File: src/rtl/random_bag_generator.sv
// Galois-LFSR rejection sampler emitting item indices in [0, items_p) over valid/ready,
// either uniformly with replacement or as bags where every items_p draws form a permutation.
module random_bag_generator #(
    parameter int                 width_p = 16,
    parameter logic [width_p-1:0] mask_p  = 16'hB400,
    parameter int                 items_p = 7,
    localparam int                iw      = $clog2(items_p)
) (
    input  logic               clk_i,
    input  logic               reset_i,
    input  logic [width_p-1:0] seed_i,
    input  logic               seed_v_i,
    input  logic               mode_i,
    output logic               v_o,
    output logic [iw-1:0]      item_o,
    input  logic               ready_i
);

    typedef enum logic [1:0] {IDLE, DRAW, HOLD} state_t;

    localparam logic [iw:0]        items_c = (iw+1)'(items_p);
    localparam logic [items_p-1:0] one_c   = items_p'(1);

    state_t             state_q, state_d;
    logic [width_p-1:0] lfsr_q, lfsr_d;
    logic [items_p-1:0] used_q, used_d;
    logic [iw-1:0]      item_q, item_d;
    logic               v_q, v_d;

    logic [width_p-1:0] lfsr_step;
    logic [iw-1:0]      cand;
    logic [items_p-1:0] cand_bit;
    logic [items_p-1:0] used_next;
    logic               cand_ok;
    logic               used_ok;
    logic               accept;
    logic               handshake;

    assign lfsr_step = (lfsr_q >> 1) ^ (lfsr_q[0] ? mask_p : '0);
    assign cand      = lfsr_q[iw-1:0];
    // Out-of-range candidates shift the one-hot bit off the top, so they never touch used.
    assign cand_bit  = one_c << cand;
    assign used_next = used_q | cand_bit;
    assign cand_ok   = ({1'b0, cand} < items_c);
    assign used_ok   = !mode_i || ((used_q & cand_bit) == '0);
    assign accept    = (state_q == DRAW) && cand_ok && used_ok;
    assign handshake = (state_q == HOLD) && ready_i;

    always_ff @(posedge clk_i) begin
        if (reset_i) begin
            state_q <= IDLE;
            lfsr_q  <= width_p'(1);
            used_q  <= '0;
            item_q  <= '0;
            v_q     <= 1'b0;
        end else begin
            state_q <= state_d;
            lfsr_q  <= lfsr_d;
            used_q  <= used_d;
            item_q  <= item_d;
            v_q     <= v_d;
        end
    end

    always_comb begin
        state_d = state_q;
        case (state_q)
            DRAW:    if (accept)    state_d = HOLD;
            HOLD:    if (handshake) state_d = DRAW;
            default: state_d = state_q;
        endcase
        if (seed_v_i) state_d = DRAW;
    end

    always_comb begin
        lfsr_d = lfsr_q;
        used_d = used_q;
        item_d = item_q;
        v_d    = v_q;
        if (state_q != IDLE) lfsr_d = lfsr_step;
        if (accept) begin
            item_d = cand;
            v_d    = 1'b1;
            // The bag refills as soon as its last item is drawn.
            if (mode_i) used_d = (used_next == '1) ? '0 : used_next;
        end
        if (handshake) v_d = 1'b0;
        if (seed_v_i) begin
            lfsr_d = (seed_i == '0) ? width_p'(1) : seed_i;
            used_d = '0;
            v_d    = 1'b0;
        end
    end

    assign v_o    = v_q;
    assign item_o = item_q;

endmodule

File: config.mk
export PLATFORM = ihp-sg13g2
export DESIGN_NAME = random_bag_generator
export DESIGN_NICKNAME = d
export VERILOG_FILES = /design/src/rtl/random_bag_generator.sv
export SDC_FILE = /design/constraint.sdc
export NUM_CORES = 1
export LEC_CHECK = 0
export ABC_AREA = 1
export BUFFER_PORTS_ARGS = -buffer_cell sg13g2_buf_2
export CAP_MARGIN = 25
export CORE_MARGIN = 25
export CORE_UTILIZATION = 38
export CTS_CLUSTER_SIZE = 7
export DETAILED_ROUTE_END_ITERATION = 8
export PLACE_DENSITY = 0.54
export SETUP_SLACK_MARGIN = 0.15
export SYNTH_ARGS = -nofsm -noshare
export SYNTH_HDL_FRONTEND = slang
export SYNTH_SLANG_ARGS = --single-unit
export TNS_END_PERCENT = 100
File: constraint.sdc
create_clock -name clk_i -period 1.2 [get_ports clk_i]
set_input_delay 0.12 -clock clk_i [delete_from_list [all_inputs] [get_ports clk_i]]
set_output_delay 0.12 -clock clk_i [all_outputs]
set_load 0.01 [all_outputs]
File: ihp-sg13g2_excerpts/config.mk
# From ihp-sg13g2/config.mk (excerpt)
# A value set with ?= is a default, which the design's own settings replace.
export DONT_USE_CELLS += \
sg13g2_lgcp_1 \
sg13g2_sighold \
sg13g2_slgcp_1 \
sg13g2_dfrbp_2
export IO_PLACER_V ?= Metal2
export IO_PLACER_H ?= Metal3
export MIN_ROUTING_LAYER    ?= Metal2
export MAX_ROUTING_LAYER    ?= Metal5
File: ihp-sg13g2_excerpts/tech.lef
# From ihp-sg13g2/lef/sg13g2_tech.lef (excerpt)
LAYER Metal1
  TYPE ROUTING ;
  DIRECTION HORIZONTAL ;
  PITCH 0.42 ;
  WIDTH 0.16 ;
END Metal1
LAYER Metal2
  TYPE ROUTING ;
  DIRECTION VERTICAL ;
  PITCH 0.48 ;
  WIDTH 0.20 ;
END Metal2
LAYER Metal3
  TYPE ROUTING ;
  DIRECTION HORIZONTAL ;
  PITCH 0.42 ;
  WIDTH 0.20 ;
END Metal3
LAYER Metal4
  TYPE ROUTING ;
  DIRECTION VERTICAL ;
  PITCH 0.48 ;
  WIDTH 0.20 ;
END Metal4
LAYER Metal5
  TYPE ROUTING ;
  DIRECTION HORIZONTAL ;
  PITCH 0.42 ;
  WIDTH 0.20 ;
END Metal5
# From ihp-sg13g2/lef/sg13g2_stdcell.lef (excerpt)
SITE CoreSite
  CLASS CORE ;
  SIZE 0.48 BY 3.78 ;
END CoreSite
File: ihp-sg13g2_excerpts/setRC.tcl
# From ihp-sg13g2/setRC.tcl (excerpt)
# Resistance in kohm and capacitance in pF, per um of wire. Final timing uses extracted values instead.
set_layer_rc -layer Metal2 -resistance 2.53519E-03 -capacitance 1.69121E-04
set_layer_rc -layer Metal3 -resistance 1.54329E-03 -capacitance 1.82832E-04
set_layer_rc -layer Metal4 -resistance 6.31424E-04 -capacitance 1.66454E-04
set_layer_rc -layer Metal5 -resistance 6.84051E-04 -capacitance 8.57431E-05
set_wire_rc -signal -resistance 2.07259E-03 -capacitance 1.73072E-04
set_wire_rc -clock -resistance 2.48603E-03 -capacitance 1.44812E-04
File: ihp-sg13g2_excerpts/cells.lib
/* Parts of the Liberty data used for synthesis and timing (excerpt, values as in the source). It
   holds, for a selection of cell families, the type with the most instances after synthesis of run
   1. Some cells of the worst setup path after synthesis of run 1 are included. Some of that path's
   arcs have their delay table, in full. Further tables are examples, with their first few index
   points only. Everything else is left out. */
/* ihp-sg13g2/lib/sg13g2_stdcell_typ_1p20V_25C.lib */
library (sg13g2_stdcell_typ_1p20V_25C) {
  delay_model : table_lookup;
  capacitive_load_unit (1,pf);
  leakage_power_unit : "1pW";
  time_unit : "1ns";
  voltage_unit : "1V";
  nom_temperature : 25;
  nom_voltage : 1.2;
  operating_conditions (sg13g2_stdcell_typ_1p20V_25C) {
    process : 1;
    temperature : 25;
    voltage : 1.2;
  }
  lu_table_template (TIMING_DELAY_7x7ds1) {
    variable_1 : input_net_transition;
    variable_2 : total_output_net_capacitance;
  }
  power_lut_template (passive_POWER_7x1ds1) {
    variable_1 : input_transition_time;
  }
  cell (sg13g2_a21oi_1) {
    area : 9.072;
    cell_leakage_power : 114.477;
    pin (Y) {
      direction : "output";
      function : "!((A1*A2)+B1)";
      max_capacitance : 0.3;
    }
    pin (A1) {
      direction : "input";
      capacitance : 0.00301392;
    }
    pin (A2) {
      direction : "input";
      capacitance : 0.00304949;
    }
    pin (B1) {
      direction : "input";
      capacitance : 0.00287829;
    }
  }
  cell (sg13g2_dfrbpq_1) {
    area : 48.9888;
    cell_leakage_power : 510.516;
    pin (Q) {
      direction : "output";
      function : "IQ";
      max_capacitance : 0.3;
    }
    pin (CLK) {
      direction : "input";
      capacitance : 0.00276968;
      internal_power () {
        rise_power (passive_POWER_7x1ds1) {
          index_1 ("0.0186, 0.0966");
          values ( \
            "0.0110468, 0.0106605" \
          );
        }
      }
    }
    pin (D) {
      direction : "input";
      capacitance : 0.00141962;
    }
    pin (RESET_B) {
      direction : "input";
      capacitance : 0.00508666;
    }
    ff (IQ,IQN) {
      clear : "RESET_B'";
      clocked_on : "CLK";
      next_state : "D";
    }
  }
  cell (sg13g2_inv_4) {
    area : 10.8864;
    pin (Y) {
      direction : "output";
      function : "!(A)";
      max_capacitance : 1.2;
      timing () {
        related_pin : "A";
        timing_sense : negative_unate;
        timing_type : combinational;
        cell_fall (TIMING_DELAY_7x7ds1) {
          index_1 ("0.0186, 0.0966, 0.174, 0.3294, 0.6408, 1.263, 2.5074");
          index_2 ("0.001, 0.0936, 0.156, 0.2592, 0.432, 0.72, 1.2");
          values ( \
            "0.0162646, 0.0721143, 0.106943, 0.164463, 0.260761, 0.421334, 0.688736", \
            "0.0319803, 0.117677, 0.155566, 0.214491, 0.310953, 0.471342, 0.73874", \
            "0.0399339, 0.151627, 0.196367, 0.260684, 0.359729, 0.520436, 0.787565", \
            "0.0498548, 0.202455, 0.260076, 0.338028, 0.4494, 0.616963, 0.884761", \
            "0.0632911, 0.277363, 0.355427, 0.458509, 0.59727, 0.791468, 1.07765", \
            "0.0809626, 0.381209, 0.492814, 0.63427, 0.822692, 1.06998, 1.41155", \
            "0.10351, 0.516585, 0.67809, 0.883321, 1.14304, 1.48649, 1.93155" \
          );
        }
      }
    }
    pin (A) {
      direction : "input";
      capacitance : 0.0112211;
    }
  }
  cell (sg13g2_nand2_1) {
    area : 7.2576;
    cell_leakage_power : 81.2456;
    pin (Y) {
      direction : "output";
      function : "!(A*B)";
      max_capacitance : 0.3;
      timing () {
        related_pin : "B";
        timing_sense : negative_unate;
        timing_type : combinational;
        cell_fall (TIMING_DELAY_7x7ds1) {
          index_1 ("0.0186, 0.0966, 0.174, 0.3294, 0.6408, 1.263, 2.5074");
          index_2 ("0.001, 0.0234, 0.039, 0.0648, 0.108, 0.18, 0.3");
          values ( \
            "0.0350609, 0.128175, 0.191859, 0.297118, 0.473446, 0.766725, 1.25585", \
            "0.0596944, 0.16506, 0.229528, 0.335047, 0.5114, 0.805367, 1.2942", \
            "0.0739712, 0.196359, 0.264002, 0.370969, 0.547623, 0.84148, 1.33094", \
            "0.0923331, 0.247586, 0.323694, 0.43819, 0.618674, 0.913244, 1.40263", \
            "0.116725, 0.327295, 0.421046, 0.55329, 0.750662, 1.05624, 1.54838", \
            "0.151386, 0.445147, 0.56843, 0.735453, 0.970356, 1.31214, 1.83084", \
            "0.202186, 0.606791, 0.781096, 1.00635, 1.30755, 1.72415, 2.31785" \
          );
        }
      }
    }
    pin (A) {
      direction : "input";
      capacitance : 0.00288593;
    }
    pin (B) {
      direction : "input";
      capacitance : 0.00297812;
    }
  }
  cell (sg13g2_nor3_2) {
    area : 16.3296;
    pin (Y) {
      direction : "output";
      function : "!(A+B+C)";
      max_capacitance : 0.6;
      timing () {
        related_pin : "C";
        timing_sense : negative_unate;
        timing_type : combinational;
        cell_rise (TIMING_DELAY_7x7ds1) {
          index_1 ("0.0186, 0.0966, 0.174, 0.3294, 0.6408, 1.263, 2.5074");
          index_2 ("0.001, 0.0468, 0.078, 0.1296, 0.216, 0.36, 0.6");
          values ( \
            "0.0462979, 0.253526, 0.390759, 0.617562, 0.997037, 1.62928, 2.68308", \
            "0.0695274, 0.282839, 0.420789, 0.648393, 1.02916, 1.66096, 2.71514", \
            "0.0837911, 0.313448, 0.451341, 0.678827, 1.05892, 1.69223, 2.74592", \
            "0.103388, 0.372808, 0.514885, 0.74282, 1.1224, 1.75539, 2.80949", \
            "0.131708, 0.469908, 0.631673, 0.872589, 1.25616, 1.88833, 2.94145", \
            "0.171893, 0.606864, 0.806901, 1.08925, 1.50625, 2.1514, 3.20189", \
            "0.229713, 0.794729, 1.05377, 1.40776, 1.91268, 2.63493, 3.73142" \
          );
        }
      }
    }
    pin (A) {
      direction : "input";
      capacitance : 0.00575969;
    }
    pin (B) {
      direction : "input";
      capacitance : 0.0057518;
    }
    pin (C) {
      direction : "input";
      capacitance : 0.00557185;
    }
  }
}
== After elaboration in Yosys (flattened, before gate mapping) ==
Index checks and enable logic that the tools add are counted.
Storage, ports and cells
  flip-flop bits (word level): 29
  latch bits: 0
  bits in writable memories: 0
  bits in read-only memories: 0
  input bits: 21
  output and inout port bits: 4
  word-level logic and storage cells: 43
  memories: 0
Operators by class
  $add $sub $neg: 0
  $mul: 0
  div/mod/pow operators: 0
  $lt $le $gt $ge: 1
  equality and inequality tests: 7
  shift-type cells: 1
  multiplexer cells: 9
  bitwise logic cells: 3
  reductions and logical operators: 16
Operators by type and width (count)
  $mux 16: 4
  $logic_not 16->1: 1
  $xor 15x16->16: 1
  $and 7x7->7: 1
  $eq 7x7->1 const B: 1
  $logic_not 7->1: 1
  $mux 7: 1
  $or 7x7->7: 1
  $shl 1x3->7 const A: 1
  $ne 3x3->1 const B: 2
  $reduce_and 3->1: 2
  $reduce_bool 2->1: 3
  $mux 2: 2
  $ne 2x2->1 const B: 2
  $pmux 2 s2: 1
  $logic_and 1x1->1: 3
  $lt 3x3->1 const B: 1
  $reduce_bool 3->1: 1
  $reduce_or 3->1: 1
  $eq 2x1->1 const B: 1
  $eq 2x2->1 const B: 1
  $reduce_and 2->1: 1
  $reduce_or 2->1: 1
  $logic_not 1->1: 1
  2 further kinds: 2

== Longest topological paths before layout ==
Gate-level depths: netlist of run 1.
  depth in word-level cells: 8
  gate-level depth with buffers: 11
  depth with buffers taken out: 10

== Least setup slack after synthesis of run 1 ==
OpenSTA, ideal clock, no wires.
  path type: flip-flop to flip-flop
  from: register lfsr_q[2]
  to: register used_q[0]
  library setup time: 0.118 ns
  arrival time: 0.938 ns
  data required time: 1.082 ns
  setup slack: 0.145 ns
  cell stages (with the launch flop): 11
  buffers on the path: 2
  clock period less this slack: 1.055 ns
  path through: dfrbpq_1 inv_4 buf_8 nand3_1 nand2_1 nor2b_2 nand2_2 nor3_2 buf_8 nand2_1 nor2b_1
On the way
  word-level cells in the longest chain between the ends: 6
  elaborated cells on any way between the ends: 11
  classes of those cells: order compare (1); eq/ne (1); shift (1); mux (1); bitwise (2); reduce/logical (5)
Ends and longest elaborated chain
  start, declared: line 25  | logic [width_p-1:0] lfsr_q, lfsr_d;
  start signal, assigned: line 52  | lfsr_q <= width_p'(1);
  start signal, assigned: line 58  | lfsr_q <= lfsr_d;
  $shl 1x3->7: line 42  | assign cand_bit = one_c << cand;
  $and 7x7->7: line 45  | assign used_ok = !mode_i || ((used_q & cand_bit) == '0);
  $logic_not 7->1: line 45
  $logic_or 1x1->1: line 45
  $logic_and 1x1->1: line 46  | assign accept = (state_q == DRAW) && cand_ok && used_ok;
  $reduce_and 2->1 (no line)
  end signal, assigned: line 59  | used_q <= used_d;
  end, declared: line 26  | logic [items_p-1:0] used_q, used_d;
Several ways; a longest one is shown, not always the timed one.
A chain may end at the register's enable or synchronous reset.

== Worst setup path after layout of run 1 ==
  from: register lfsr_q[1]
  to: register used_q[2]
Same word-level chain as after synthesis.

== Cells and area after synthesis of run 1, for the excerpt's cell types ==
Cells by type
  nand2_1: count 41, total area 297.6 um^2
  a21oi_1: count 34, total area 308.4 um^2
  dfrbpq_1: count 29, total area 1420.7 um^2
  nor3_2: count 3, total area 49.0 um^2
  inv_4: count 1, total area 10.9 um^2
  other types (18): count 120, total area 1036.0 um^2
  all cells: count 228, total area 3122.6 um^2

== Worst setup path after synthesis of run 1, arc by arc ==
OpenSTA, ideal clock, no wires.
Launch
  path type: flip-flop to flip-flop
  launch clock arrival: 0.0000 ns
Arc by arc
  dfrbpq_1: arc CLK->Q, edge in and out rise->rise, input transition 0.0000 ns, load capacitance 0.0330 pF, cell delay 0.2392 ns
  inv_4: arc A->Y, edge in and out rise->fall, input transition 0.1417 ns, load capacitance 0.0115 pF, cell delay 0.0480 ns
  buf_8: arc A->X, edge in and out fall->fall, input transition 0.0341 ns, load capacitance 0.0296 pF, cell delay 0.0805 ns
  nand3_1: arc B->Y, edge in and out fall->rise, input transition 0.0271 ns, load capacitance 0.0031 pF, cell delay 0.0386 ns
  nand2_1: arc B->Y, edge in and out rise->fall, input transition 0.0354 ns, load capacitance 0.0055 pF, cell delay 0.0597 ns
  nor2b_2: arc A->Y, edge in and out fall->rise, input transition 0.0486 ns, load capacitance 0.0091 pF, cell delay 0.0636 ns
  nand2_2: arc B->Y, edge in and out rise->fall, input transition 0.0601 ns, load capacitance 0.0113 pF, cell delay 0.0702 ns
  nor3_2: arc C->Y, edge in and out fall->rise, input transition 0.0519 ns, load capacitance 0.0146 pF, cell delay 0.1184 ns
  buf_8: arc A->X, edge in and out rise->rise, input transition 0.1297 ns, load capacitance 0.0296 pF, cell delay 0.1157 ns
  nand2_1: arc A->Y, edge in and out rise->fall, input transition 0.0332 ns, load capacitance 0.0022 pF, cell delay 0.0398 ns
  nor2b_1: arc B_N->Y, edge in and out fall->fall, input transition 0.0284 ns, load capacitance 0.0014 pF, cell delay 0.0642 ns
At the end point
  arrival time: 0.9379 ns
  data required time: 1.0825 ns
  setup slack: 0.1446 ns

==> impl_metrics.csv, run 1 <==
group,metric,value,unit
run_status,status,"complete, no violations",
timing,holdWs,65.75,ps
floorplan,start_util,40.01,%
finish,regArea,0.001426,mm²
clocking,clk_pin_slew_worst_paths,40,ps
grt,grt_usage,4.416,%
flow_run,maxCapViolCount,0,
placement,port_buffers,24,
worst_setup_path,worst_setup_path_end_kind,"register",
finish,final_cell_mix,"nand2_1 (32), a21oi_1 (32), buf_1 (30)",
worst_setup_path,path_max_fanout,7,
routing,drt-total-wl,5.866,mm
worst_setup_path,start_kind,"register",
pwr,leakagePower,249.5,nW
synth,ys_seq_area_share,45.50,%
routing,vias,1619,
timing,tns,0,ps
worst_setup_path,worstSetupPathType,"reg -> reg",
routing,wl_metal2,3.349,mm
routing,routed-wl-metal3,2.476,mm
grt,use_metal4,0,%
clocking,clockBufferDepth,2,
placement,place_area,0.003616,mm²
pwr,p_per_area,579.4,mW/mm²
synth,ys_types,23,
routing,drc,0,
routing,drt_first_iter_violations,108,
finish,multiInputGateArea,0.001515,mm²
finish,drive_gt1_share,22.33,%
timing,rsz0062_at_grt,"yes",
floorplan,die_x,140.7,µm
finish,final_util,50.62,%
grt,top_usage_layer,"Metal2",
grt,metal2_usage,11.32,%
worst_setup_path,required,1300,ps
pwr,ir_drop,7.721,mV
placement,dpl.hpwl,4.729,mm
hold_path,hp-start,"reset_i",
finish,antenna_cells,0,
floorplan,io_pins,25,
grt,grt_pass1_vias,1679,
hold_path,worst_hold_path.endpoint,"state_q[0]",
floorplan,die_y,140.7,µm
synth,ys_warn_count,1,
grt,grt_pass1_wl,9.777,mm
timing,maxSlewViolCount,0,
synth,synth_cells,228,
floorplan,tap_cells,0,
clocking,numCtsBuffers,9,
worst_setup_path,r2r-end,"used_q[2]",
clocking,cts_max_level,3,
routing,dr.pass1.iters,4,
synth,syn_avg_cell_area,13.70,µm²
worst_setup_path,reg2reg_setup_slack,120,ps
floorplan,core_area,0.007804,mm²
hold_path,hold_path.class,"in -> reg",
timing,setup_violations,0,
timing,layout_min_cycle_time,1078,ps
timing,finalWorstSetupSlack,121.7,ps
clocking,root_buffer,"buf_4",
routing,viasPerCell,5.091,
clocking,cts_sinks,29,
clocking,insertion_delay,220,ps
finish,syn2layout_area_growth,26.50,%
clocking,tritoncts,"built",
finish,fillCellCount,511,
finish,fin_area,0.003950,mm²
timing,drv_fanout,0,
routing,ant_nets,0,
finish,nets,334,
routing,dr_wl_metal4,41,µm
floorplan,die-area,0.01978,mm²
worst_setup_path,reg2regPathDepth,9,
timing,finalHoldViolations,0,
timing,max_slew_margin,93.52,%
timing,skew,8.469,ps
grt,overflow,0,
hold_path,hold_depth,2,
timing,fmax,927.4,MHz
grt,grt_start_max_net_pins,9,
synth,ys_ff_latch,29,
worst_setup_path,r2r_start,"lfsr_q[1]",
timing,worst_pin_slew,162.4,ps
timing,fin_crit_sh,89.86,%
routing,wl_per_cell,18.45,µm
worst_setup_path,arrival,1180,ps
placement,routabilityCongestion,0.4622,
synth,netlist_area,0.003123,mm²
grt,antenna_found_initial,0,
placement,dp_slack,56.92,ps
grt,metal3_usage,6.861,%
floorplan,rows,23,
## per-layer routing
metal	up-vias	part of all wire, %
Metal1	926	-
Metal2	684	57
Metal3	9	42
Metal4	0	0.70
Metal5	-	0
## state kept, by name (all words and copies together), names as in the netlist
register  count
v_o           1
used_q        7
state_q       2
lfsr_q       16
item_o        3
## kinds of logic (layout without fill, tap and decap cells)
group	after synthesis	after routing	synth area share, %
other	1	29	0.2324
buffers and inverters	31	93	7.844
flip-flops	29	29	45.50
AO/OA/AOI/OAI	63	63	18.48
AND/OR/NAND/NOR	104	104	27.95
## worst max-delay path, cell delays in order (launching register included)
cell      delay, ps
dfrbpq_2        220
nor2_2          100
buf_1            90
a21oi_1          70
nor3_1          150
nand2_2         130
nand2b_1         70
nand2_1          60
nand2_1          40
nor2_1           30
## cell usage after synthesis
cell,n,share of area (%)
a21oi_1,34,9.9
a221oi_1,1,0.46
buf_1,6,1.4
buf_2,1,0.29
buf_8,3,2.3
dfrbpq_1,29,45
inv_1,19,3.3
inv_2,1,0.23
inv_4,1,0.35
nand2_1,41,9.5
nand2_2,2,0.70
nand2b_1,8,2.3
nand3_1,12,3.5
nand4_1,2,0.70
nor2_1,22,5.1
nor2_2,3,1.0
nor2b_1,4,1.2
nor2b_2,1,0.41
nor3_1,3,0.87
nor3_2,3,1.6
nor4_1,3,1.0
o21ai_1,28,8.1
tiehi,1,0.23
## area by class of cell
type	count	share of cell area, %
multi-input cells	167	38.36
flip-flops and latches	29	36.10
repair buffers	56	12.54
tie cells	29	5.328
clock buffers	13	4.042
inverters	21	3.215
clock inverters	3	0.4134
## where the power goes
group,internal (W),switching (W)
combinational,0.000127,0.000174
sequential,0.00139,0.0000313
clock,0.000319,0.000245
total,0.00184,0.000450
## worst max path at each step
stage	start	endpoint	slack, ps
after global routing	lfsr_q[0]	used_q[0]	30
after detailed placement	lfsr_q[0]	used_q[0]	60
after CTS	lfsr_q[1]	used_q[0]	120
after floorplan	lfsr_q[0]	used_q[0]	180
after global placement	lfsr_q[0]	used_q[3]	80
final	lfsr_q[1]	used_q[2]	120
## what timing repair did
item / in CTS / in global routing
hold buffers: 0 / 0
setup buffers: 7 / 4
cloned: 0 / 0
endpoints found under the setup margin: 13 / 13
pin swaps: 3 / 2
resized for setup: 14 / 9
## stage by stage
stage          total power (W)  instances
3_5_place_dp          0.001712        291
5_1_grt               0.002407        318
4_1_cts               0.002304        314
6_report              0.002289        318
2_1_floorplan         0.001619        256
3_3_place_gp          0.001711        291
No activity file was read; power rests on OpenSTA's default activity.
==> run 2, diff against run 1 <==
REMOVE_ABC_BUFFERS = 1   (was not set)
==> run 2 against run 1 <==
Via count fell by 1.1%; sequential cell count did not move; clock-buffer cell count decreased by 4; first-iteration DRC count is 51% lower; routed wire length increased by 1.7%; critical path depth grew 2; critical path type unchanged; combinational power shrank 5%; register-to-register slack better by 20 ps.
==> impl_metrics.csv, run 2 (same netlist as run 1, synthesis figures left out) <==
group,metric,value,unit
run_status,status,"complete, no violations",
timing,fin_crit_sh,87.99,%
clocking,cts_hold_buf,0,
floorplan,die_x,140.7,µm
floorplan,core_area,0.007804,mm²
clocking,tritoncts,"built",
hold_path,hold_depth,2,
worst_setup_path,worst_setup_path_end_kind,"register",
placement,dpl.hpwl,4.684,mm
finish,largest_reg_flops,16,
floorplan,tap_cells,0,
worst_setup_path,required,1300,ps
flow_run,maxCapViolCount,0,
routing,dr.pass1.iters,4,
clocking,numCtsBuffers,9,
grt,overflow,0,
timing,max_slew_margin,90.30,%
clocking,insertion_delay,220,ps
floorplan,io_pins,25,
routing,viasPerCell,5.050,
clocking,clk_pin_slew_worst_paths,40,ps
pwr,p_total,0.002247,W
placement,routabilityCongestion,0.4945,
finish,drive_gt1_share,18.61,%
pwr,leakagePower,252.7,nW
worst_setup_path,path_max_fanout,6,
timing,skew,4.465,ps
routing,vias,1601,
worst_setup_path,r2r-end,"state_q[0]",
timing,finalHoldViolations,0,
hold_path,hp-start,"reset_i",
timing,rsz0062_at_grt,"yes",
grt,grt_usage,4.411,%
placement,port_buffers,24,
worst_setup_path,r2r_start,"lfsr_q[1]",
routing,drt_first_iter_violations,53,
grt,grt_pass1_wl,9.576,mm
timing,holdWs,71.78,ps
routing,ant_nets,0,
routing,drc,0,
floorplan,die-area,0.01978,mm²
finish,regMostFlops,"lfsr_q",
clocking,cts_max_level,3,
worst_setup_path,worstSetupPathType,"reg -> reg",
pwr,p_per_area,579.6,mW/mm²
worst_setup_path,reg2reg_setup_slack,140,ps
timing,maxSlewViolCount,0,
floorplan,start_util,40.01,%
clocking,cts_sinks,29,
hold_path,hold_path.class,"in -> reg",
timing,setup_violations,0,
clocking,root_buffer,"buf_4",
worst_setup_path,arrival,1160,ps
hold_path,worst_hold_path.endpoint,"state_q[0]",
timing,worst_pin_slew,243.1,ps
finish,final_common_cell,"nand2_1",
floorplan,rows,23,
pwr,ir_drop,4.004,mV
finish,nets,337,
timing,drv_fanout,0,
routing,wl_per_cell,18.81,µm
timing,fmax,947.1,MHz
timing,layout_min_cycle_time,1056,ps
finish,antenna_cells,0,
grt,antenna_found_initial,0,
grt,grt_pass1_vias,1687,
grt,grt_start_max_net_pins,9,
worst_setup_path,start_kind,"register",
clocking,clockBufferDepth,2,
worst_setup_path,reg2regPathDepth,11,
finish,syn2layout_area_growth,24.17,%
routing,drt-total-wl,5.963,mm
finish,final_cell_mix,"nand2_1 (40), a21oi_1 (33), buf_1 (30)",
timing,tns,0,ps
floorplan,die_y,140.7,µm
## run 2: cell count changes in the layout (fill, tap and decap cells not counted)
cell,change
nor2_2,-4
buf_2,+1
nor2_1,+4
nor3_2,+2
nor3_1,-2
a21oi_1,+1
buf_8,-2
nand2_2,-8
a21oi_2,-1
nand2_1,+8
## run 2: metrics by stage
stage,std cells,utilization [%],setup slack (ps),area (µm²)
4_1_cts,310,48.71,147.8,3801
3_3_place_gp,296,46.38,64.90,3620
2_1_floorplan,246,-,7.713,3202
5_1_grt,317,49.69,43.51,3877
6_report,317,49.69,144.1,3877
3_5_place_dp,296,46.38,42.15,3620
## run 2: routing by layer
| layer | track usage (%) | part of all wire (%) | vias up | wire (µm) |
|---|---|---|---|---|
| Metal2 | 11.09 | 56 | 668 | 3366 |
| Metal1 | - | - | 924 | - |
| Metal4 | 0 | 0.70 | 0 | 42 |
| Metal3 | 7.022 | 43 | 9 | 2555 |
| Metal5 | 0 | 0 | - | 0 |
## run 2: final cells by class
cell class	instances	area, µm²
Fill cell	513	3926
Multi-Input combinational cell	167	1481
Sequential cell	29	1426
Timing Repair Buffer	59	486.3
Tie cell	29	210.5
Clock buffer	9	130.6
Inverter	21	127.0
Clock inverter	3	16.33
## run 2: worst max path at each step
stage	slack (ps)	from	cells after the start	end
after floorplan	8	state_q[1]	5	lfsr_q[0]
after detailed placement	40	lfsr_q[0]	10	used_q[5]
final	140	lfsr_q[1]	11	state_q[0]
after global placement	60	lfsr_q[0]	10	used_q[1]
after CTS	150	lfsr_q[1]	11	used_q[5]
after global routing	40	lfsr_q[1]	10	used_q[2]
## run 2: timing repair
action                                  4_1_cts  5_1_grt
setup buffers                                 2        7
endpoints found under the setup margin       12       15
pin swaps                                     0        3
resized for setup                             8        4
## run 2: power by group
part           switching [W]  internal (W)  total (W)
Combinational       0.000170      0.000117   0.000287
Sequential         0.0000302       0.00139    0.00142
Clock               0.000256      0.000281   0.000537
Total               0.000456       0.00179    0.00225
## run 2: critical path, cell delays in order, from the launching register on
cell and delay (ps):
dfrbpq_2 230, inv_4 40, nor2_2 80, nand3_1 100, nand2_1 60, nor2_2 40
nand2_2 40, buf_2 90, nand2_2 70, nand2_1 60, nand2_1 60, a21oi_1 60
==> run 3, diff against run 2 <==
PLACE_DENSITY = 0.61   (was 0.54)
==> run 3 against run 2 <==
Clock skew is 2.1 ps higher; hold slack hardly changed; via count is 1.6% higher; critical path type unchanged; critical endpoint is now used_q[3].
==> impl_metrics.csv, run 3 (same netlist as run 1, synthesis figures left out) <==
group,metric,value,unit
run_status,status,"complete, no violations",
grt,grt_pass1_wl,9.554,mm
clocking,cts_max_level,3,
floorplan,start_util,40.01,%
finish,final_cell_mix,"a21oi_1 (34), nand2_1 (31), tiehi (29)",
grt,grt_pass1_vias,1654,
floorplan,core_area,0.007804,mm²
pwr,p_switching,0.0004409,W
routing,drt_first_iter_violations,62,
floorplan,io_pins,25,
pwr,p_total,0.002236,W
hold_path,hold_path.class,"in -> reg",
pwr,swShare,19.71,%
timing,max_slew_margin,89.91,%
finish,syn2layout_area_growth,24.35,%
pwr,p_comb_share,13.2,%
timing,fin_crit_sh,94.86,%
worst_setup_path,slowest_stage,"dfrbpq_2",
finish,final_util,49.76,%
finish,multiInputGateArea,0.001519,mm²
placement,numPlacedInstances,291,
clocking,cts_sinks,29,
finish,finalNonFillerCells,309,
pwr,p_per_area,576.0,mW/mm²
clocking,numCtsBuffers,9,
worst_setup_path,worstSetupPathType,"reg -> reg",
finish,final_common_cell,"a21oi_1",
placement,routabilityCongestion,0.5038,
timing,setup_violations,0,
finish,nets,329,
floorplan,die_x,140.7,µm
grt,antenna_found_initial,0,
clocking,insertion_delay,220,ps
clocking,clk_pin_slew_worst_paths,40,ps
routing,drc,0,
finish,regArea,0.001426,mm²
pwr,ir_drop,4.482,mV
worst_setup_path,required,1300,ps
worst_setup_path,cp.buffers_inverters,2,
grt,overflow,0,
clocking,root_buffer,"buf_4",
worst_setup_path,crit_family,"simple AND/OR/NAND/NOR gates",
routing,drt-total-wl,5.818,mm
placement,dpl.hpwl,4.481,mm
routing,ant_nets,0,
clocking,clockBufferDepth,2,
grt,grt_start_max_net_pins,9,
worst_setup_path,start_kind,"register",
worst_setup_path,arrival,1240,ps
floorplan,tap_cells,0,
timing,skew,6.555,ps
timing,rsz0062_at_grt,"yes",
worst_setup_path,worst_setup_path_end_kind,"register",
clocking,tritoncts,"built",
timing,finalHoldViolations,0,
clocking,cts_hold_buf,0,
routing,wl_per_cell,18.83,µm
worst_setup_path,slowest_delay,220,ps
pwr,seqPwrFrac,63.6,%
timing,fmax,878.5,MHz
finish,fillCellCount,521,
finish,regMostFlops,"lfsr_q",
timing,holdWs,71.44,ps
worst_setup_path,path_max_fanout,7,
floorplan,rows,23,
pwr,leakagePower,252.0,nW
pwr,p_clk_share,23.2,%
timing,drv_fanout,0,
routing,vias,1626,
placement,port_buffers,24,
grt,grt_usage,4.380,%
worst_setup_path,reg2reg_setup_slack,60,ps
timing,worst_pin_slew,253.1,ps
timing,maxSlewViolCount,0,
finish,largest_reg_flops,16,
routing,dr.pass1.iters,4,
finish,antenna_cells,0,
pwr,p_int,0.001795,W
finish,drive_gt1_share,22.01,%
timing,layout_min_cycle_time,1138,ps
worst_setup_path,crit_chain,"inv_1 > nor2_2 > nand3_1 > nand2_1 > nor2_2 > nand2_2 > nor3_2 > buf_2 > nand2_1 > nor2b_1",
floorplan,die-area,0.01978,mm²
flow_run,maxCapViolCount,0,
routing,viasPerCell,5.262,
floorplan,die_y,140.7,µm
## run 3: timing repair
| action | 4_1_cts | 5_1_grt |
|---|---|---|
| resized for setup | 6 | 18 |
| setup endpoints to repair | 12 | 14 |
| setup buffers | 1 | 5 |
| pin swaps | 1 | 9 |
## run 3: area by class of cell
cell class / count / area share (%)
clock buffer: 9 / 3.364
tie: 29 / 5.421
clock inverter: 3 / 0.4206
inverter: 21 / 3.224
sequential: 29 / 36.73
timing repair buffer: 51 / 11.73
multi-input combinational: 167 / 39.11
## run 3: path summary, 6_finish.rpt
path              start  cells past startpoint    endpoint
max reg2reg   lfsr_q[0]                     10   used_q[3]
max           lfsr_q[0]                     10   used_q[3]
min             reset_i                      2  state_q[0]
min reg2reg  lfsr_q[15]                      2  lfsr_q[15]
## run 3: layer usage
layer / global-route usage (%) / vias up / wire length, µm
Metal1: - / 911 / -
Metal2: 11.39 / 691 / 3311
Metal3: 6.573 / 21 / 2354
Metal4: 0.1412 / 3 / 133
Metal5: 0 / - / 18
## run 3: power groups by stage
stage	combinational, W	sequential (W)	clock, W
final	0.000295	0.00142	0.000519
after detailed placement	0.000265	0.00143	0
after global placement	0.000265	0.00143	0
after CTS	0.000277	0.00142	0.000538
after floorplan	0.000158	0.00143	0
after global routing	0.000339	0.00143	0.000590
## run 3: stage by stage
stage / area (µm²) / TNS, ps / setup slack [ps]
floorplan: 3202 / 0 / 7.713
global placement: 3582 / 0 / 101.4
global route: 3883 / -28.73 / -11.89
CTS: 3774 / 0 / 135.3
finish: 3883 / 0 / 61.72
detailed placement: 3582 / 0 / 100.0
## run 3: worst reg2reg max path: stages, from the launching register on
cell and delay [ps]:
dfrbpq_2 220, inv_1 70, nor2_2 50, nand3_1 50, nand2_1 80, nor2_2 80, nand2_2 90, nor3_2 150
buf_2 130, nand2_1 50, nor2b_1 70
